The PDK used here is IHP SG13G2 with a modified .lib file: the timing, capacitance and power values were changed, while the .lef, .gds and wire RC files are unchanged. All results below are for the modified .lib, and differ from what the original PDK gives.

$ cat src/rtl/chr_pkg.sv
// Shared types for the PPU pattern-memory bridge: FSM states, op kinds and the
// byte-merge helper used for CHR-RAM read-modify-write.
package chr_pkg;

  typedef enum logic [2:0] {IDLE, SETTLE, RD_WAIT, WR_WAIT, HOLD} state_t;
  typedef enum logic {OP_READ, OP_WRITE} op_t;

  // Replace the byte selected by sel (1 = high byte) in a 16-bit SDRAM word.
  function automatic logic [15:0] merge_byte(input logic [15:0] word16,
                                             input logic [7:0]  byte8,
                                             input logic        sel);
    merge_byte = sel ? {byte8, word16[7:0]} : {word16[15:8], byte8};
  endfunction

endpackage

$ cat src/rtl/sdram_bus.sv
// SDRAM arbiter port using a toggle req/ack handshake: a transfer is pending
// while req != ack.
interface sdram_bus #(parameter int ADDR_BITS = 24);
  logic [ADDR_BITS-2:0] address;
  logic                 we;
  logic                 req;
  logic                 ack;
  logic [15:0]          data_read;
  logic [15:0]          data_write;

  modport device (output address, we, req, data_write, input ack, data_read);
  modport host   (input address, we, req, data_write, output ack, data_read);
endinterface

$ cat src/rtl/strobe_sync.sv
// Multi-flop synchroniser for an asynchronous PPU level, with edge pulses taken
// from the two oldest stages.
module strobe_sync #(
  parameter int   STAGES = 2,
  parameter logic INIT   = 1'b1
) (
  input  logic clk,
  input  logic rst_n,
  input  logic d,
  output logic q,
  output logic fall,
  output logic rise
);

  logic [STAGES-1:0] sr;

  always_ff @(posedge clk or negedge rst_n) begin
    if (!rst_n) sr <= {STAGES{INIT}};
    else        sr <= {sr[STAGES-2:0], d};
  end

  assign q    = sr[STAGES-1];
  assign fall =  sr[STAGES-1] & ~sr[STAGES-2];
  assign rise = ~sr[STAGES-1] &  sr[STAGES-2];

endmodule

$ cat src/rtl/chr_mem.sv
// PPU pattern-memory bridge: CHR-ROM reads and CHR-RAM byte writes (RMW) onto
// the shared SDRAM. Optional one-word read cache under CHR_WORD_CACHE_EN.
module chr_mem
  import chr_pkg::*;
#(
  parameter int ADDR_BITS     = 24,
  parameter int SETTLE_CYCLES = 12,
  parameter int HOLD_TIMEOUT  = 15,
  parameter int SYNC_STAGES   = 2
) (
  input  logic                 clk,
  input  logic                 rst_n,
  input  logic                 enable,
  input  logic                 chr_ram_en,
  input  logic [ADDR_BITS-1:0] offset,
  sdram_bus.device             ram,
  input  logic                 ppu_rd_n,
  input  logic                 ppu_wr_n,
  input  logic                 ciram_ce,
  input  logic [12:0]          addr,
  input  logic [7:0]           wdata,
  output logic [7:0]           data,
  output logic                 busy
);

  localparam logic [7:0] SETTLE_LAST = 8'(SETTLE_CYCLES - 1);
  localparam logic [7:0] HOLD_LAST   = 8'(HOLD_TIMEOUT - 1);

  state_t                 state;
  op_t                    op;
  logic [7:0]             cnt;
  logic                   low_bit;
  logic [7:0]             wdata_q;
  logic [ADDR_BITS-1:0]   addr_q;
  logic                   rd_q, rd_fall, rd_rise;
  logic                   wr_q, wr_fall, wr_rise;
  logic                   ce_q, ce_fall, ce_rise;
  logic                   unused_edges;

  strobe_sync #(.STAGES(SYNC_STAGES), .INIT(1'b1)) u_rd_sync (
    .clk(clk), .rst_n(rst_n), .d(ppu_rd_n), .q(rd_q), .fall(rd_fall), .rise(rd_rise));
  strobe_sync #(.STAGES(SYNC_STAGES), .INIT(1'b1)) u_wr_sync (
    .clk(clk), .rst_n(rst_n), .d(ppu_wr_n), .q(wr_q), .fall(wr_fall), .rise(wr_rise));
  strobe_sync #(.STAGES(SYNC_STAGES), .INIT(1'b0)) u_ce_sync (
    .clk(clk), .rst_n(rst_n), .d(ciram_ce), .q(ce_q), .fall(ce_fall), .rise(ce_rise));

  assign unused_edges = ^{rd_rise, wr_rise, ce_fall, ce_rise};
  assign busy         = (state != IDLE);

`ifdef CHR_WORD_CACHE_EN
  logic                 cache_vld;
  logic [ADDR_BITS-2:0] cache_addr;
  logic [15:0]          cache_word;
  logic [ADDR_BITS-1:0] offset_q;
  logic                 cache_hit;

  assign cache_hit = cache_vld && (cache_addr == addr_q[ADDR_BITS-1:1]) && (op == OP_READ);
`endif

  always_ff @(posedge clk or negedge rst_n) begin
    if (!rst_n) begin
      state          <= IDLE;
      op             <= OP_READ;
      cnt            <= '0;
      low_bit        <= 1'b0;
      wdata_q        <= '0;
      addr_q         <= '0;
      data           <= '0;
      ram.req        <= 1'b0;
      ram.we         <= 1'b0;
      ram.address    <= '0;
      ram.data_write <= '0;
`ifdef CHR_WORD_CACHE_EN
      cache_vld      <= 1'b0;
      cache_addr     <= '0;
      cache_word     <= '0;
      offset_q       <= '0;
`endif
    end else begin
      addr_q <= {{(ADDR_BITS-13){1'b0}}, addr} | offset;
      case (state)
        IDLE: begin
          if (enable) begin
            if (rd_fall) begin
              op    <= OP_READ;
              cnt   <= '0;
              state <= SETTLE;
            end else if (wr_fall && chr_ram_en) begin
              op    <= OP_WRITE;
              cnt   <= '0;
              state <= SETTLE;
            end
          end
        end
        SETTLE: begin
          cnt <= cnt + 8'd1;
          if (!enable) begin
            state <= IDLE;
          end else if (cnt == SETTLE_LAST) begin
            if (!ce_q) begin
              state <= IDLE;
            end else begin
              low_bit <= addr_q[0];
              wdata_q <= wdata;
`ifdef CHR_WORD_CACHE_EN
              if (cache_hit) begin
                data  <= addr_q[0] ? cache_word[15:8] : cache_word[7:0];
                cnt   <= '0;
                state <= HOLD;
              end else
`endif
              begin
                ram.address <= addr_q[ADDR_BITS-1:1];
                ram.we      <= 1'b0;
                ram.req     <= ~ram.req;
                state       <= RD_WAIT;
              end
            end
          end
        end
        RD_WAIT: begin
          // A pending request is always allowed to finish; only its result is dropped.
          if (ram.req == ram.ack) begin
            if (!enable) begin
              state <= IDLE;
            end else if (op == OP_READ) begin
              data  <= low_bit ? ram.data_read[15:8] : ram.data_read[7:0];
              cnt   <= '0;
              state <= HOLD;
`ifdef CHR_WORD_CACHE_EN
              cache_vld  <= 1'b1;
              cache_addr <= ram.address;
              cache_word <= ram.data_read;
`endif
            end else begin
              ram.data_write <= merge_byte(ram.data_read, wdata_q, low_bit);
              ram.we         <= 1'b1;
              ram.req        <= ~ram.req;
              state          <= WR_WAIT;
`ifdef CHR_WORD_CACHE_EN
              cache_vld  <= 1'b1;
              cache_addr <= ram.address;
              cache_word <= merge_byte(ram.data_read, wdata_q, low_bit);
`endif
            end
          end
        end
        WR_WAIT: begin
          if (ram.req == ram.ack) begin
            ram.we <= 1'b0;
            cnt    <= '0;
            state  <= enable ? HOLD : IDLE;
          end
        end
        HOLD: begin
          cnt <= cnt + 8'd1;
          if (!enable || ((op == OP_READ) ? rd_q : wr_q) || cnt == HOLD_LAST)
            state <= IDLE;
        end
        default: state <= IDLE;
      endcase
`ifdef CHR_WORD_CACHE_EN
      // A base change remaps every word, so the cached copy is stale.
      offset_q <= offset;
      if (offset != offset_q) cache_vld <= 1'b0;
`endif
    end
  end

endmodule

$ cat src/flat_wrapper.sv
// flat-port wrapper written by rule: the top's interface ports become plain ports
module chr_mem_flat import chr_pkg::*;
#(
  parameter int ADDR_BITS     = 24,
  parameter int SETTLE_CYCLES = 12,
  parameter int HOLD_TIMEOUT  = 15,
  parameter int SYNC_STAGES   = 2
)
  (clk, rst_n, enable, chr_ram_en, offset, ppu_rd_n, ppu_wr_n, ciram_ce, addr, wdata, data, busy, ram_address, ram_we, ram_req, ram_data_write, ram_ack, ram_data_read);
  sdram_bus #(.ADDR_BITS(ADDR_BITS)) ram_i ();
  input  logic clk;
  input  logic rst_n;
  input  logic enable;
  input  logic chr_ram_en;
  input  logic [ADDR_BITS-1:0] offset;
  input  logic ppu_rd_n;
  input  logic ppu_wr_n;
  input  logic ciram_ce;
  input  logic [12:0] addr;
  input  logic [7:0] wdata;
  output logic [7:0] data;
  output logic busy;
  output wire logic [$bits(ram_i.address)-1:0] ram_address;
  output wire logic [$bits(ram_i.we)-1:0] ram_we;
  output wire logic [$bits(ram_i.req)-1:0] ram_req;
  output wire logic [$bits(ram_i.data_write)-1:0] ram_data_write;
  input wire logic [$bits(ram_i.ack)-1:0] ram_ack;
  input wire logic [$bits(ram_i.data_read)-1:0] ram_data_read;
  assign ram_address = ram_i.address;
  assign ram_we = ram_i.we;
  assign ram_req = ram_i.req;
  assign ram_data_write = ram_i.data_write;
  assign ram_i.ack = ram_ack;
  assign ram_i.data_read = ram_data_read;
  chr_mem #(.ADDR_BITS(ADDR_BITS), .SETTLE_CYCLES(SETTLE_CYCLES), .HOLD_TIMEOUT(HOLD_TIMEOUT), .SYNC_STAGES(SYNC_STAGES)) u_core (.clk(clk), .rst_n(rst_n), .enable(enable), .chr_ram_en(chr_ram_en), .offset(offset), .ram(ram_i), .ppu_rd_n(ppu_rd_n), .ppu_wr_n(ppu_wr_n), .ciram_ce(ciram_ce), .addr(addr), .wdata(wdata), .data(data), .busy(busy));
endmodule
$ cat config.mk
export PLATFORM = ihp-sg13g2
export DESIGN_NAME = chr_mem_flat
export DESIGN_NICKNAME = d
export VERILOG_FILES = /design/src/rtl/chr_pkg.sv /design/src/rtl/sdram_bus.sv /design/src/rtl/strobe_sync.sv /design/src/rtl/chr_mem.sv /design/src/flat_wrapper.sv
export SDC_FILE = /design/constraint.sdc
export NUM_CORES = 1
export LEC_CHECK = 0
export ABC_AREA = 1
export BUFFER_PORTS_ARGS = -buffer_cell sg13g2_buf_4
export CORE_MARGIN = 24
export CORE_UTILIZATION = 54
export DETAILED_ROUTE_END_ITERATION = 6
export LIB_FILES = /design/modified/sg13g2_stdcell_typ_1p20V_25C.lib
export PLACE_DENSITY = 0.82
export SYNTH_ARGS = -nofsm -noshare
export SYNTH_HDL_FRONTEND = slang
export SYNTH_SLANG_ARGS = --single-unit
$ cat constraint.sdc
create_clock -name clk -period 2.9 [get_ports clk]
set_input_delay 0.29 -clock clk [delete_from_list [all_inputs] [get_ports clk]]
set_output_delay 0.29 -clock clk [all_outputs]
set_load 0.02 [all_outputs]
$ cat ihp-sg13g2_excerpts/config.mk
# Excerpt of ihp-sg13g2/config.mk
# The design's config.mk overrides what is set with ?=.
export DONT_USE_CELLS += \
sg13g2_lgcp_1 \
sg13g2_sighold \
sg13g2_slgcp_1 \
sg13g2_dfrbp_2
export CORE_MARGIN ?= 17.5
export PLACE_DENSITY ?= 0.65
export MIN_ROUTING_LAYER    ?= Metal2
export MAX_ROUTING_LAYER    ?= Metal5
$ cat ihp-sg13g2_excerpts/tech.lef
# Excerpt of ihp-sg13g2/lef/sg13g2_tech.lef
LAYER Metal2
  TYPE ROUTING ;
  DIRECTION VERTICAL ;
  PITCH 0.48 ;
  WIDTH 0.20 ;
END Metal2
LAYER Metal3
  TYPE ROUTING ;
  DIRECTION HORIZONTAL ;
  PITCH 0.42 ;
  WIDTH 0.20 ;
END Metal3
LAYER Metal4
  TYPE ROUTING ;
  DIRECTION VERTICAL ;
  PITCH 0.48 ;
  WIDTH 0.20 ;
END Metal4
LAYER Metal5
  TYPE ROUTING ;
  DIRECTION HORIZONTAL ;
  PITCH 0.42 ;
  WIDTH 0.20 ;
END Metal5
# Excerpt of ihp-sg13g2/lef/sg13g2_stdcell.lef
SITE CoreSite
  CLASS CORE ;
  SIZE 0.48 BY 3.78 ;
END CoreSite
$ cat ihp-sg13g2_excerpts/setRC.tcl
# Excerpt of ihp-sg13g2/setRC.tcl
# kohm/um and pF/um, for estimates until the routed wires are extracted.
set_layer_rc -layer Metal2 -resistance 2.53519E-03 -capacitance 1.69121E-04
set_layer_rc -layer Metal3 -resistance 1.54329E-03 -capacitance 1.82832E-04
set_layer_rc -layer Metal4 -resistance 6.31424E-04 -capacitance 1.66454E-04
set_layer_rc -layer Metal5 -resistance 6.84051E-04 -capacitance 8.57431E-05
set_wire_rc -signal -resistance 2.07259E-03 -capacitance 1.73072E-04
set_wire_rc -clock -resistance 2.48603E-03 -capacitance 1.44812E-04
$ cat ihp-sg13g2_excerpts/modified/cells.lib
/* modified .lib (not the original values) */
/* An excerpt, not the whole library; the values are the modified ones that the flow read. It holds,
   for a selection of cell families, the type with the most instances after synthesis of run 1. It
   also covers part of the worst setup path after synthesis of run 1. Some of that path's arcs have
   their delay table, with only the index points near the path's slews and loads. Where several
   tables fit an arc's edges, the slowest sets its delay; tables that set no delay on this path are
   left out. Further tables are examples, with their first few index points only. Other cells,
   attributes and tables are omitted. */
/* /design/modified/sg13g2_stdcell_typ_1p20V_25C.lib (modified) */
library (sg13g2_stdcell_typ_1p20V_25C) {
  delay_model : table_lookup;
  capacitive_load_unit (1,pf);
  leakage_power_unit : "1pW";
  time_unit : "1ns";
  voltage_unit : "1V";
  nom_voltage : 1.2;
  power_lut_template (POWER_7x7ds1) {
    variable_1 : input_transition_time;
    variable_2 : total_output_net_capacitance;
  }
  lu_table_template (TIMING_DELAY_7x7ds1) {
    variable_1 : input_net_transition;
    variable_2 : total_output_net_capacitance;
  }
  power_lut_template (passive_POWER_7x1ds1) {
    variable_1 : input_transition_time;
  }
  cell (sg13g2_a21oi_1) {
    area : 9.072;
    cell_leakage_power : 266.731;
    pin (Y) {
      direction : "output";
      function : "!((A1*A2)+B1)";
    }
    pin (A1) {
      direction : "input";
      capacitance : 0.002381;
    }
    pin (A2) {
      direction : "input";
      capacitance : 0.0024091;
    }
    pin (B1) {
      direction : "input";
      capacitance : 0.00227385;
    }
  }
  cell (sg13g2_a21oi_2) {
    area : 14.5152;
    pin (Y) {
      direction : "output";
      function : "!((A1*A2)+B1)";
      timing () {
        related_pin : "B1";
        timing_sense : negative_unate;
        timing_type : combinational;
        when : "(A1 * !A2)";
        cell_rise (TIMING_DELAY_7x7ds1) {
          index_1 ("0.0186, 0.0966");
          index_2 ("0.001, 0.0468");
          values ( \
            "0.047837, 0.210866", \
            "0.0786046, 0.252796" \
          );
        }
      }
    }
    pin (A1) {
      direction : "input";
      capacitance : 0.0045923;
    }
    pin (A2) {
      direction : "input";
      capacitance : 0.00480342;
    }
    pin (B1) {
      direction : "input";
      capacitance : 0.00445569;
    }
  }
  cell (sg13g2_buf_16) {
    area : 45.36;
    cell_leakage_power : 3075.57;
    pin (X) {
      direction : "output";
      function : "A";
      timing () {
        related_pin : "A";
        timing_sense : positive_unate;
        timing_type : combinational;
        cell_rise (TIMING_DELAY_7x7ds1) {
          index_1 ("0.0186, 0.0966, 0.174");
          index_2 ("0.001, 0.3744, 0.624");
          values ( \
            "0.0951483, 0.220901, 0.295805", \
            "0.159137, 0.286919, 0.361665", \
            "0.200644, 0.331854, 0.406268" \
          );
        }
      }
    }
    pin (A) {
      direction : "input";
      capacitance : 0.0170499;
    }
  }
  cell (sg13g2_dfrbpq_1) {
    area : 48.9888;
    cell_leakage_power : 1357.97;
    pin (Q) {
      direction : "output";
      function : "IQ";
      timing () {
        related_pin : "CLK";
        timing_sense : non_unate;
        timing_type : rising_edge;
        cell_rise (TIMING_DELAY_7x7ds1) {
          index_1 ("0.0186, 0.0966");
          index_2 ("0.001, 0.0234, 0.039");
          values ( \
            "0.206332, 0.292454, 0.349631", \
            "0.255926, 0.342807, 0.400137" \
          );
        }
      }
    }
    pin (CLK) {
      direction : "input";
      capacitance : 0.00310204;
      internal_power () {
        rise_power (passive_POWER_7x1ds1) {
          index_1 ("0.0186, 0.0966, 0.174");
          values ( \
            "0.0111573, 0.0107671, 0.0107938" \
          );
        }
      }
    }
    pin (D) {
      direction : "input";
      capacitance : 0.00158997;
    }
    pin (RESET_B) {
      direction : "input";
      capacitance : 0.00569706;
    }
    ff (IQ,IQN) {
      clear : "RESET_B'";
      clocked_on : "CLK";
      next_state : "D";
    }
  }
  cell (sg13g2_inv_1) {
    area : 5.4432;
    cell_leakage_power : 186.489;
    pin (Y) {
      direction : "output";
      function : "!(A)";
      timing () {
        related_pin : "A";
        timing_sense : negative_unate;
        timing_type : combinational;
        cell_fall (TIMING_DELAY_7x7ds1) {
          index_1 ("0.0186, 0.0966, 0.174");
          index_2 ("0.001, 0.0234, 0.039");
          values ( \
            "0.023264, 0.0844134, 0.124731", \
            "0.0464305, 0.137884, 0.181914", \
            "0.058976, 0.177717, 0.229521" \
          );
        }
      }
      internal_power () {
        related_pin : "A";
        rise_power (POWER_7x7ds1) {
          index_1 ("0.0186, 0.0966, 0.174");
          index_2 ("0.001, 0.0234, 0.039");
          values ( \
            "0.0013058, 0.00167918, 0.00167404", \
            "0.00130541, 0.00147133, 0.00153726", \
            "0.0014632, 0.00142343, 0.00146326" \
          );
        }
      }
    }
    pin (A) {
      direction : "input";
      capacitance : 0.00289612;
    }
  }
  cell (sg13g2_nand2_2) {
    area : 10.8864;
    cell_leakage_power : 276.223;
    pin (Y) {
      direction : "output";
      function : "!(A*B)";
      timing () {
        related_pin : "A";
        timing_sense : negative_unate;
        timing_type : combinational;
        cell_fall (TIMING_DELAY_7x7ds1) {
          index_1 ("0.0966, 0.174");
          index_2 ("0.001, 0.0468");
          values ( \
            "0.0768894, 0.268418", \
            "0.0955259, 0.325232" \
          );
        }
      }
    }
    pin (A) {
      direction : "input";
      capacitance : 0.00542387;
    }
    pin (B) {
      direction : "input";
      capacitance : 0.00554174;
    }
  }
  cell (sg13g2_nor2_1) {
    area : 7.2576;
    cell_leakage_power : 222.235;
    pin (Y) {
      direction : "output";
      function : "!(A+B)";
      internal_power () {
        related_pin : "B";
        rise_power (POWER_7x7ds1) {
          index_1 ("0.0186, 0.0966");
          index_2 ("0.001, 0.0234");
          values ( \
            "0.00178203, 0.00211535", \
            "0.00171549, 0.00191327" \
          );
        }
      }
    }
    pin (A) {
      direction : "input";
      capacitance : 0.00285824;
    }
    pin (B) {
      direction : "input";
      capacitance : 0.00274392;
    }
  }
  cell (sg13g2_nor2b_2) {
    area : 12.7008;
    pin (Y) {
      direction : "output";
      function : "!(A+!B_N)";
      timing () {
        related_pin : "A";
        timing_sense : negative_unate;
        timing_type : combinational;
        cell_fall (TIMING_DELAY_7x7ds1) {
          index_1 ("0.0186, 0.0966");
          index_2 ("0.001, 0.0468");
          values ( \
            "0.018047, 0.0685907", \
            "0.035366, 0.110171" \
          );
        }
      }
    }
    pin (A) {
      direction : "input";
      capacitance : 0.00533135;
    }
    pin (B_N) {
      direction : "input";
      capacitance : 0.00251964;
    }
  }
  cell (sg13g2_xnor2_1) {
    area : 14.5152;
    cell_leakage_power : 483.022;
    pin (Y) {
      direction : "output";
      function : "!(A^B)";
      timing () {
        related_pin : "A";
        timing_sense : non_unate;
        timing_type : combinational;
        cell_rise (TIMING_DELAY_7x7ds1) {
          index_1 ("0.0186, 0.0966, 0.174");
          index_2 ("0.001, 0.0234, 0.039");
          values ( \
            "0.056028, 0.192007, 0.284637", \
            "0.0843959, 0.22514, 0.318145", \
            "0.102019, 0.253758, 0.347566" \
          );
        }
      }
    }
    pin (A) {
      direction : "input";
      capacitance : 0.00528448;
    }
    pin (B) {
      direction : "input";
      capacitance : 0.00478301;
    }
  }
}
The following results are with the modified .lib, not the original.
The excerpt's cells in the synthesized netlist of run 1
instances and area
  library cell      number  total area (um^2)
  nor2_1            106     769.3
  dfrbpq_1          100     4898.9
  inv_1             98      533.4
  a21oi_1           54      489.9
  a21oi_2           32      464.5
  nor2b_2           23      292.1
  buf_16            6       272.2
  nand2_2           3       32.7
  xnor2_1           2       29.0
  other types (16)  67      711.2
  all cells         491     8493.2

Cell delays on the worst setup path before layout of run 1
OpenSTA, ideal clock, no wires.

start of the path
  path type = flip-flop to flip-flop
  launch clock arrival = 0.0000 ns

arc by arc
  library cell  arc       transitions   input slew (ns)  load (pF)  arc delay (ns)  output arrival (ns)
  dfrbpq_1      CLK to Q  rise to rise  0.0000           0.0221     0.2756          0.2756
  inv_2         A to Y    rise to fall  0.1297           0.0079     0.0610          0.3366
  nor3_2        C to Y    fall to rise  0.0427           0.0105     0.0872          0.4237
  nand2_2       A to Y    rise to fall  0.1004           0.0083     0.1085          0.5323
  nor4_2        B to Y    fall to rise  0.0807           0.0087     0.1557          0.6880
  buf_8         A to X    rise to rise  0.1384           0.1153     0.2602          0.9481
  buf_16        A to X    rise to rise  0.1236           0.0548     0.1922          1.1404
  nor2b_2       A to Y    rise to fall  0.0547           0.0043     0.0306          1.1709
  a21oi_2       B1 to Y   fall to rise  0.0241           0.0030     0.0570          1.2279
  inv_1         A to Y    rise to fall  0.0485           0.0016     0.0341          1.2620

at the end point
  data arrival time = 1.2620 ns
  data required time = 2.7442 ns
  path slack = 1.4822 ns

The following results are with the modified .lib, not the original.
==> impl_results.md, run 1 <==
- Number of remaining DRC errors: 0
- Synth area leaders: dfrbpq_1 (58%), nor2_1 (9.1%), inv_1 (6.3%)
- Multi-input logic area: 2665 sq um
- Actual slew at the worst max-slew pin: 0.4455 ns
- Leading cell types in the layout, fill and taps excluded: buf_4 (119), inv_1 (110), nor2_1 (106), dfrbpq_1 (100), dlygate4sd3_1 (67)
- PnR worst setup slack: 0.7391 ns
- Detail Placement HPWL: 12.88 mm
- Total negative slack: 0 ns
- Final setup vio count: 0
- Layout Utilization: 0.7720
- Leak: 811.3 nW
- Die H: 173.4 um
- Final #Nets: 790
- Final min period: 2.161 ns
- CTS tree: built
- Ant. Diodes: 0
- Setup Skew: 0.004453 ns
- Die Footprint: 30,070 sq um
- VDD IR max: 0.005582 V
- Area grow syn2layout: 37.75%
- Initial Util: 0.5605
- Clock Path Buffers: 2
- Metal4 WL post-DR: 641 um
- Fmax: 0.4628 GHz
- TritonRoute pass-1 iters: 4
- Worst setup path class: reg2reg
- Seq/Total Area, Yosys: 0.5768
- Number of antenna violations at the first check in global routing: 0
- Fillers: 563
- Number of buffers created by CTS: 17
- Worst Path Buf+Inv: 4
- Critical path fanouts, max: 8
- DR vias: 3,925
- Placed Cells: 635
- Final hold violations: 0
- Die W: 173.4 um
- Status: finished, violations left
- Drt initial violations: 160
- Post-CTS Resized: 0
- First-pass GRT wire length: 28.71 mm
- Well Taps: 0
- Failing checks: max-fanout violations
- RSZ-0062 raised after global routing: no
- Commonest non-fill, non-tap cell in the layout: buf_4
- Cell area after synthesis: 8493 sq um
- Post-place setup slack: 0.7954 ns
- Cell Pwr Density: 327.0 nW/um^2
- WL final: 18.51 mm
- Non-filler cells, final: 731
- Synth Register Bits: 100
- Antenna viol nets, final: 0
- Port Buf Inserts: 118
- Clock transition at the registers of the reported paths: 0.07 ns
- Core area: 15,150 sq um
- Avg Vias per Cell: 5.369
- Ports: 119
- Post-Syn Instances: 491
- Critical path's top delay family: buffers and inverters
- Worst skew pair latency: 0.62 ns
- Gr ovfl total: 0
- Period utilisation layout: 0.7451
- Worst min path class: in2reg
- Maxcap violations: 0
- Mean Syn Cell Area: 17.30 sq um
- DRT Metal2 WL: 10.28 mm
- Rel. slew slack: 0.8223
- Hold WS: 0.06770 ns
- Share of layout cells above drive strength 1: 0.2900
- Syn Nets: 560
- WL/cell: 25.32 um
- # clock sinks: 100
- Worst setup EP type: flip-flop
- GP Congestion: 0.5729
- Worst EP required: 3.38 ns
- CP arrival: 2.64 ns
- Clock Root Buffer: buf_4
- Register area: 4899 sq um
- Largest net degree at the start of global routing: 17
- H-tree depth: 4
- Top-area cell type share of the netlist area: 0.5768
- Vias in the first global route: 4,035
- Worst path cell trace: inv_2 -> nor3_2 -> nand2_2 -> nor4_2 -> buf_2 -> buf_1 -> nor2b_2 -> a21oi_2 -> inv_1
- # rows: 32
- Synth Warn #: 1
- Final Max Tran Viols: 0
- Pins over their fanout limit: 1
- CP max stage delay: 0.42 ns
- Crit start category: flip-flop
- CTS hold repair buffers: 66
- Cell type with the largest total area after synthesis: dfrbpq_1
- Slowest CP cell: buf_1
- All-Layer GR Usage: 0.08461
- Postcts setup bufs: 0
- Wire length on Metal3: 7.585 mm
- Synth cell types: 25
-- worst paths after layout --
check                                                 start                                    to  slack, ns  cells past startpoint
hold reg to reg            u_core.u_ce_sync.sr[0]$_DFF_PN0_      u_core.u_ce_sync.sr[1]$_DFF_PN0_       0.28                      0
max in group asynchronous                             rst_n  u_core.ram.data_write[0]$_DFFE_PN0P_       1.16                      4
setup reg to reg                u_core.state[0]$_DFFE_PN0P_     u_core.ram.address[7]$_DFFE_PN0P_       0.74                      9
hold / removal                                   chr_ram_en                 u_core.op$_DFFE_PN0P_       0.07                      7
min in group asynchronous                             rst_n            u_core.addr_q[7]$_DFF_PN0_       0.67                      2
setup / recovery                u_core.state[0]$_DFFE_PN0P_     u_core.ram.address[7]$_DFFE_PN0P_       0.74                      9
-- cell type report --
class / count / area share
flip-flops and latches: 100 / 0.4187
repair buffers: 227 / 0.2666
inverters: 101 / 0.04777
multi-input cells: 274 / 0.2278
clock buffers: 17 / 0.03350
clock inverters: 12 / 0.005583
-- cells in the mapped netlist, drive strengths merged --
cell type,n
xnor2,2
nor2,113
nor2b,33
nand3,3
a21o,8
inv,101
nand2,5
nor4,5
a21oi,86
nor3,17
dfrbpq,100
buf,16
xor2,1
a22oi,1
-- metrics by stage --
| step | total power, W | instance area, sq um |
|---|---|---|
| finish | 0.003826 | 11700 |
| detailed placement | 0.003097 | 10150 |
| global route | 0.004009 | 11700 |
| floorplan | 0.002701 | 8493 |
| global placement | 0.003062 | 10150 |
| CTS | 0.003840 | 11680 |
-- worst register-to-register path: stages (launching register included) --
cell,delay [ns]
dfrbpq_1,0.35
inv_2,0.08
nor3_2,0.11
nand2_2,0.13
nor4_2,0.30
buf_2,0.36
buf_1,0.42
nor2b_2,0.09
a21oi_2,0.09
inv_1,0.08
-- metal layers --
layer / up-vias / GRT usage / share of wire
Metal5: - / 0 / 0
Metal4: 0 / 0.002187 / 0.035
Metal3: 89 / 0.1230 / 0.41
Metal2: 1773 / 0.2250 / 0.56
Metal1: 2063 / - / -
-- cells by family after synthesis --
kind of cell / share of synthesized area
flip-flops: 0.5768
AO/OA/AOI/OAI: 0.1256
buffers and inverters: 0.1094
AND/OR/NAND/NOR: 0.1831
XOR/XNOR: 0.005127
-- flip-flops by register name, summed over array words and instances, names as in the netlist, 2 cells and up --
register               flops
u_core.data                8
u_core.u_wr_sync.sr        2
u_core.addr_q             24
u_core.wdata_q             8
u_core.ram.address        23
u_core.u_ce_sync.sr        2
u_core.ram.data_write     16
u_core.cnt                 8
u_core.u_rd_sync.sr        2
u_core.state               3
-- where the power goes --
part | switching, W | total, W | internal, W
Sequential | 0.000105 | 0.00227 | 0.00216
Combinational | 0.000464 | 0.000841 | 0.000378
Clock | 0.000352 | 0.000716 | 0.000363
Total | 0.000921 | 0.00383 | 0.00290
No activity file was read; power rests on OpenSTA's default activity.
==> inputs of run 2 (changes only) <==
ABC_AREA = 0   (was 1)
CORE_UTILIZATION = 48   (was 54)
PLACE_DENSITY = 0.78   (was 0.82)
clock period = 1.8 ns   (was 2.9 ns; I/O delays follow)
The following results are with the modified .lib, not the original.
==> run 2 against run 1 <==
Effect of this change: the flow still finishes with violations (max-fanout violations); clock skew increased by 0.0067 ns; first-iteration DRC count increased by 35%; clock power increased by 65%; design area decreased by 0.99%; critical path depth decreased by 2; non-clock buffer count increased by 32; hold slack got worse by 0.024 ns; wire length decreased by 0.78%; area after synthesis decreased by 7.9%; sequential share of layout area increased by 0.50 points; critical path type unchanged; critical endpoint is now u_core.ram.address[4]$_DFFE_PN0P_; largest cell class unchanged; highest routed layer is now Metal5.
==> impl_results.md, run 2 <==
- R2R depth: 7 (-2)
- CTS tree: built
- Hold Path Cell Cnt: 5 (-2)
- Hold Path Origin: ram_ack
- Drt initial violations: 216 (+35%)
- Initial Util: 0.4927 (-0.06773)
- Ant. Diodes: 0 (unchanged)
- Number of antenna violations at the first check in global routing: 0 (unchanged)
- Seq pwr share: 0.601 (+0.008)
- WL/cell: 28.74 um (+14%)
- Max FFs per register: 24 (unchanged)
- Critical path fanouts, max: 7 (-1)
- Layout Utilization: 0.7300 (-0.04201)
- Clock transition at the registers of the reported paths: 0.07 ns (about the same)
- Top Registers: u_core.addr_q: 24 flops, u_core.ram.address: 23 flops, u_core.ram.data_write: 16 flops
- Pins over their fanout limit: 1 (unchanged)
- Worst min path class: in2reg
- DP Area: 9729 sq um (-4.1%)
- Final Cell Area: 11,580 sq um (-0.99%)
- Synth area leaders: dfrbpq_1 (63%), mux2_1 (8.8%), a21oi_1 (4.3%)
- Crit start category: flip-flop
- Hold WS: 0.04408 ns (-0.02361 ns)
- Area grow syn2layout: 48.15%
- Top post-synthesis cells by count: dfrbpq_1 (100), mux2_1 (38), a21oi_1 (37)
- Worst setup path class: reg2reg
- Cell area after synthesis: 7818 sq um (-7.9%)
- Syn Nets: 441 (-21%)
- Clk pwr share: 0.197 (+0.010)
- Port Buf Inserts: 118 (unchanged)
- Maxcap violations: 0 (unchanged)
- Worst r2r dst: u_core.ram.address[4]$_DFFE_PN0P_
- Period utilisation layout: 0.9728 (+0.2276)
- R2r setup slk: 0.05 ns (-0.69 ns)
- Post-Syn Instances: 372 (-24%)
- First-pass GRT wire length: 27.30 mm (-4.9%)
- Cell type with the largest total area after synthesis: dfrbpq_1
- Predominant post-synthesis flop cell: dfrbpq_1
- Final #Nets: 698 (-12%)
- # rows: 33 (+3.1%)
- Detail Placement HPWL: 12.79 mm (-0.67%)
- Mean Syn Cell Area: 21.02 sq um (+22%)
- CP most frequent cell: buf_2
- Leading cell types in the layout, fill and taps excluded: buf_4 (121), dfrbpq_1 (95), dlygate4sd3_1 (69), buf_1 (48), mux2_1 (38)
- Worst path cell trace: nand2b_2 -> nor4_2 -> nand3_1 -> buf_2 -> buf_8 -> buf_2 -> mux2_1
- Share of layout cells above drive strength 1: 0.2692 (-0.02084)
- Synth Warn #: 1 (unchanged)
- Clock Root Buffer: buf_4
- Final hold violations: 0 (unchanged)
- Final min period: 1.751 ns (-0.4099 ns)
- Vias in the first global route: 3,747 (-7.1%)
- Well Taps: 0 (unchanged)
- WL final: 18.37 mm (-0.78%)
- RSZ-0062 raised after global routing: yes
- Ports: 119 (unchanged)
- H-tree depth: 4 (unchanged)
- Metal4 WL post-DR: 664 um (+3.6%)
- DR vias: 3,638 (-7.3%)
- Switching share of power: 0.2278 (-0.01294)
- VDD IR max: 0.005647 V (+1.2%)
- Antenna viol nets, final: 0 (unchanged)
- Largest Register: u_core.addr_q
- TritonRoute pass-1 iters: 4 (unchanged)
- Wire length on Metal3: 6.995 mm (-7.8%)
- Comb power frac: 0.203 (-0.017)
- Critical R2R Launch: u_core.cnt[2]$_DFFE_PN0P_
- Worst skew pair latency: 0.62 ns (about the same)
- DRT Metal2 WL: 10.70 mm (+4.1%)
- Actual slew at the worst max-slew pin: 0.4121 ns (-0.03341 ns)
- Largest net degree at the start of global routing: 17 (unchanged)
- Failing checks: max-fanout violations
- Die Footprint: 30,840 sq um (+2.6%)
- Register area: 4908 sq um (+0.19%)
- GP Congestion: 0.5658 (-1.2%)
- All-Layer GR Usage: 0.07967 (-0.004943)
- Final setup vio count: 0 (unchanged)
- Status: finished, violations left
- CP max stage delay: 0.29 ns (-0.13 ns)
- Number of remaining DRC errors: 0 (unchanged)
- Count leader, synth: dfrbpq_1
- Avg Vias per Cell: 5.693 (+6.0%)
- Cell Pwr Density: 515.7 nW/um^2 (+58%)
- Fillers: 608 (+8.0%)
- Number of buffers created by CTS: 17 (unchanged)
- Rel. slew slack: 0.8356 (+0.01332)
- Setup Skew: 0.01112 ns (+0.006667 ns)
- Psw: 0.001361 W (+48%)
- Multi-input logic area: 2542 sq um (-4.6%)
- Core area: 15,870 sq um (+4.7%)
- CP arrival: 2.21 ns (-0.43 ns)
- Synth Register Bits: 100 (unchanged)
- Final Max Tran Viols: 0 (unchanged)
- Leak: 923.8 nW (+14%)
- Clock Path Buffers: 2 (unchanged)
- Die H: 175.6 um (+1.3%)
- Hold Path End: u_core.ram.req$_DFFE_PN0P_
- Worst setup EP type: flip-flop
- Synth cell types: 30 (+20%)
- Fmax: 0.5711 GHz (+23%)
- Gr ovfl total: 0 (unchanged)
- # clock sinks: 100 (unchanged)
- Slowest CP cell: dfrbpq_2
- Commonest non-fill, non-tap cell in the layout: buf_4
- Top-area cell type share of the netlist area: 0.6266 (+0.04980)
- Seq/Total Area, Yosys: 0.6266 (+0.04980)
- Worst EP required: 2.26 ns (-1.12 ns)
- Int Pwr: 0.004612 W (+59%)
- Die W: 175.6 um (+1.3%)
run 2: cells by family (layout without fill, tap and decap cells):
family | Yosys count | in the layout | synth area share
AND/OR/NAND/NOR | 122 | 122 | 0.1392
flip-flops | 100 | 100 | 0.6266
AO/OA/AOI/OAI | 77 | 77 | 0.09491
multiplexers | 38 | 38 | 0.08819
buffers and inverters | 34 | 301 | 0.04920
XOR/XNOR | 1 | 1 | 0.001857
run 2: repair_timing:
action	4_1_cts	5_1_grt
endpoints found under the hold margin	61	0
cloned	0	0
pin swaps	1	3
hold buffers	69	0
gates resized for setup	8	21
setup buffers	1	12
endpoints found under the setup margin	24	47
run 2: layout make-up:
| type | instances | share of cell area |
|---|---|---|
| inverters | 13 | 0.006109 |
| multi-input cells | 238 | 0.2195 |
| clock buffers | 17 | 0.03383 |
| flip-flops and latches | 100 | 0.4237 |
| repair buffers | 259 | 0.3112 |
| clock inverters | 12 | 0.005639 |
run 2: stage by stage:
| step | power (W) | TNS, ns | setup slack (ns) | std cells |
|---|---|---|---|---|
| CTS | 0.005936 | 0 | 0.005026 | 627 |
| global route | 0.006208 | -0.5892 | -0.06002 | 639 |
| global placement | 0.004664 | 0 | 0.06672 | 527 |
| finish | 0.005973 | 0 | 0.04902 | 639 |
| detailed placement | 0.004716 | -0.6770 | -0.05168 | 528 |
| floorplan | 0.004219 | 0 | 0.2245 | 372 |
run 2: how the worst max path moves through the flow:
| stage | start | endpoint | slack (ns) | cells past startpoint |
|---|---|---|---|---|
| 3_5_place_dp | u_core.cnt[2]$_DFFE_PN0P_ | u_core.ram.address[3]$_DFFE_PN0P_ | -0.05 | 6 |
| 2_1_floorplan | u_core.cnt[4]$_DFFE_PN0P_ | u_core.low_bit$_DFFE_PN0P_ | 0.22 | 6 |
| 5_1_grt | u_core.cnt[1]$_DFFE_PN0P_ | u_core.wdata_q[2]$_DFFE_PN0P_ | -0.06 | 7 |
| 6_report | u_core.cnt[2]$_DFFE_PN0P_ | u_core.ram.address[4]$_DFFE_PN0P_ | 0.05 | 7 |
| 4_1_cts | u_core.cnt[5]$_DFFE_PN0P_ | u_core.ram.address[2]$_DFFE_PN0P_ | 0.005 | 7 |
| 3_3_place_gp | u_core.cnt[2]$_DFFE_PN0P_ | u_core.ram.address[10]$_DFFE_PN0P_ | 0.07 | 6 |
run 2: metal layers:
layer / track usage / up-vias / share of wire
Metal1: - / 1870 / -
Metal2: 0.2190 / 1669 / 0.58
Metal3: 0.1085 / 97 / 0.38
Metal4: 0.004672 / 2 / 0.036
Metal5: 0 / - / 0.00011
run 2: power groups by stage:
stage	logic [W]	clock network, W	registers (W)
global route	0.00131	0.00128	0.00361
CTS	0.00118	0.00119	0.00357
global placement	0.00103	0	0.00363
finish	0.00121	0.00118	0.00359
detailed placement	0.00108	0	0.00364
floorplan	0.000544	0	0.00367
run 2: worst max-delay path: cells and delay by family, from the launching register on:
family	cells	cell delay, ns
buffers and inverters	3	0.59
flip-flops	1	0.29
AND/OR/NAND/NOR	3	0.53
multiplexers	1	0.19
==> inputs of run 3 (changes only) <==
--- a/config.mk
+++ b/config.mk
@@ -9,3 +9,2 @@
 export BUFFER_PORTS_ARGS = -buffer_cell sg13g2_buf_4
-export CORE_MARGIN = 24
 export CORE_UTILIZATION = 48
==> constraint.sdc (replaced) <==
create_clock -name clk -period 1.8 [get_ports clk]
set_input_delay 0.27 -clock clk [delete_from_list [all_inputs] [get_ports clk]]
set_output_delay 0.27 -clock clk [all_outputs]
set_load 0.02 [all_outputs]
The following results are with the modified .lib, not the original.
==> run 3 against run 2 <==
Effect of this change: the run still ends with max-fanout violations unresolved; global-route usage up 0.92 points; clock power about the same; via count down 1.9%; sequential share of layout area up 0.62 points; critical endpoint is now busy; largest cell class unchanged; highest routed layer is now Metal4.
==> impl_results.md, run 3 (same netlist as run 2, synthesis figures left out) <==
- Status: finished, violations left
- Failing checks: max-fanout violations
- TritonRoute pass-1 iters: 4 (unchanged)
- Final #Nets: 689 (-1.3%)
- Drt initial violations: 163 (-25%)
- Clock transition at the registers of the reported paths: 0.07 ns (about the same)
- Setup Skew: 0.01168 ns (+0.0005581 ns)
- Worst setup path class: reg2out
- Leading cell types in the layout, fill and taps excluded: buf_4 (119), dfrbpq_1 (96), dlygate4sd3_1 (65), buf_1 (50), mux2_1 (38)
- DRT Metal2 WL: 9.657 mm (-9.8%)
- Pins over their fanout limit: 1 (unchanged)
- Leak: 937.7 nW (+1.5%)
- WL/cell: 26.74 um (-7.0%)
- DR vias: 3,568 (-1.9%)
- Initial Util: 0.4927 (unchanged)
- Port Buf Inserts: 118 (unchanged)
- Ant. Diodes: 0 (unchanged)
- Commonest non-fill, non-tap cell in the layout: buf_4
- Final Max Tran Viols: 0 (unchanged)
- Top Registers: u_core.addr_q: 24 flops, u_core.ram.address: 23 flops, u_core.ram.data_write: 16 flops
- Die W: 162.6 um (-7.4%)
- Number of antenna violations at the first check in global routing: 0 (unchanged)
- # rows: 33 (unchanged)
- Clock Path Buffers: 2 (unchanged)
- Fmax: 0.5752 GHz (+0.71%)
- Largest net degree at the start of global routing: 17 (unchanged)
- Slowest CP cell: dfrbpq_2
- Worst path cell trace: buf_8 -> nand2b_1 -> buf_4
- Die Footprint: 26,450 sq um (-14%)
- Avg Vias per Cell: 5.663 (-0.52%)
- Final setup vio count: 0 (unchanged)
- CP arrival: 1.47 ns (-0.74 ns)
- Final min period: 1.739 ns (-0.01242 ns)
- Die H: 162.6 um (-7.4%)
- Ports: 119 (unchanged)
- Worst skew pair latency: 0.62 ns (about the same)
- Crit start category: flip-flop
- H-tree depth: 4 (unchanged)
- All-Layer GR Usage: 0.08887 (+0.009202)
- Clock Root Buffer: buf_4
- Gr ovfl total: 0 (unchanged)
- Final hold violations: 0 (unchanged)
- Cell Pwr Density: 518.3 nW/um^2 (+0.50%)
- Vias in the first global route: 3,779 (+0.85%)
- CP max stage delay: 0.31 ns (+0.02 ns)
- Maxcap violations: 0 (unchanged)
- Worst min path class: in2reg
- First-pass GRT wire length: 26.32 mm (-3.6%)
- R2R depth: 6 (-1)
- VDD IR max: 0.006724 V (+19%)
- Actual slew at the worst max-slew pin: 0.4279 ns (+0.01576 ns)
- Period utilisation layout: 0.9659 (-0.006902)
- Number of remaining DRC errors: 0 (unchanged)
- Area grow syn2layout: 45.95%
- # clock sinks: 100 (unchanged)
- Rel. slew slack: 0.8294 (-0.006285)
- DP Area: 9805 sq um (+0.78%)
- Antenna viol nets, final: 0 (unchanged)
- Max FFs per register: 24 (unchanged)
- Worst EP required: 1.53 ns (-0.73 ns)
- Well Taps: 0 (unchanged)
- Wire length on Metal3: 6.627 mm (-5.3%)
- Metal4 WL post-DR: 559 um (-16%)
- WL final: 16.85 mm (-8.3%)
- Critical path fanouts, max: 7 (unchanged)
- Share of layout cells above drive strength 1: 0.2587 (-0.01044)
- Final Cell Area: 11,410 sq um (-1.5%)
- Detail Placement HPWL: 11.85 mm (-7.4%)
- Number of buffers created by CTS: 17 (unchanged)
- Hold WS: 0.1060 ns (+0.06195 ns)
- Worst setup EP type: output port
- Core area: 15,870 sq um (unchanged)
- CTS tree: built
- GP Congestion: 0.5414 (-4.3%)
- Hold Path Cell Cnt: 5 (unchanged)
- RSZ-0062 raised after global routing: yes
- Largest Register: u_core.addr_q
-- run 3: cell types whose count changed in the layout (fill, tap and decap cells not counted) --
cell,delta
buf_8,+2
dlygate4sd3_1,-4
buf_16,-2
buf_4,-2
buf_1,+2
dfrbpq_2,-1
buf_2,-5
dfrbpq_1,+1
and4_1,+1
and4_2,-1
-- run 3: worst max-delay path: cells and delay by family (launching register included) --
kind / cells / cell delay (ns)
buf+inv: 2 / 0.38
flops: 1 / 0.31
simple gates: 1 / 0.16
-- run 3: per-layer routing --
layer   GRT usage  share of wire
Metal5          0              0
Metal4   0.002775          0.033
Metal3     0.1247           0.39
Metal2     0.2418           0.57
-- run 3: through the flow --
stage                     instances  power, W  setup slack, ns  utilization  TNS [ns]
after floorplan                 372  0.004219           0.2229            -         0
after global placement          528  0.004660          0.09246       0.6180         0
after detailed placement        528  0.004703          0.04816       0.6180         0
after CTS                       622  0.005900          0.01613       0.7148         0
after global routing            630  0.006155         -0.03602       0.7192  -0.03798
final                           630  0.005914          0.06144       0.7192         0
-- run 3: timing repair --
item / 4_1_cts / 5_1_grt
hold buffers: 65 / 0
endpoints found under the hold margin: 55 / 0
setup buffers: 0 / 8
pin swaps: 0 / 4
endpoints found under the setup margin: 1 / 28
gates resized for setup: 3 / 5
-- run 3: cell type report --
type | count | area [sq um]
inverter | 13 | 70.76
clock inverter | 12 | 65.32
multi-input combinational | 238 | 2540
timing repair buffer | 250 | 3436
clock buffer | 17 | 391.9
fill | 633 | 4456
sequential | 100 | 4906
-- run 3: final timing paths --
| path | start | end | slack (ns) |
|---|---|---|---|
| max in group asynchronous | rst_n | u_core.ram.data_write[14]$_DFFE_PN0P_ | 0.31 |
| hold / removal | ram_ack | u_core.ram.req$_DFFE_PN0P_ | 0.11 |
| min in group asynchronous | rst_n | u_core.addr_q[8]$_DFF_PN0_ | 0.63 |
| setup reg to reg | u_core.cnt[1]$_DFFE_PN0P_ | u_core.cnt[7]$_DFFE_PN0P_ | 0.09 |
| hold reg to reg | u_core.u_ce_sync.sr[0]$_DFF_PN0_ | u_core.u_ce_sync.sr[1]$_DFF_PN0_ | 0.28 |
| setup / recovery | u_core.state[1]$_DFFE_PN0P_ | busy | 0.06 |
-- run 3: power breakdown --
group          internal [W]  switching [W]
combinational      0.000595       0.000571
clock              0.000584       0.000590
sequential          0.00341       0.000159
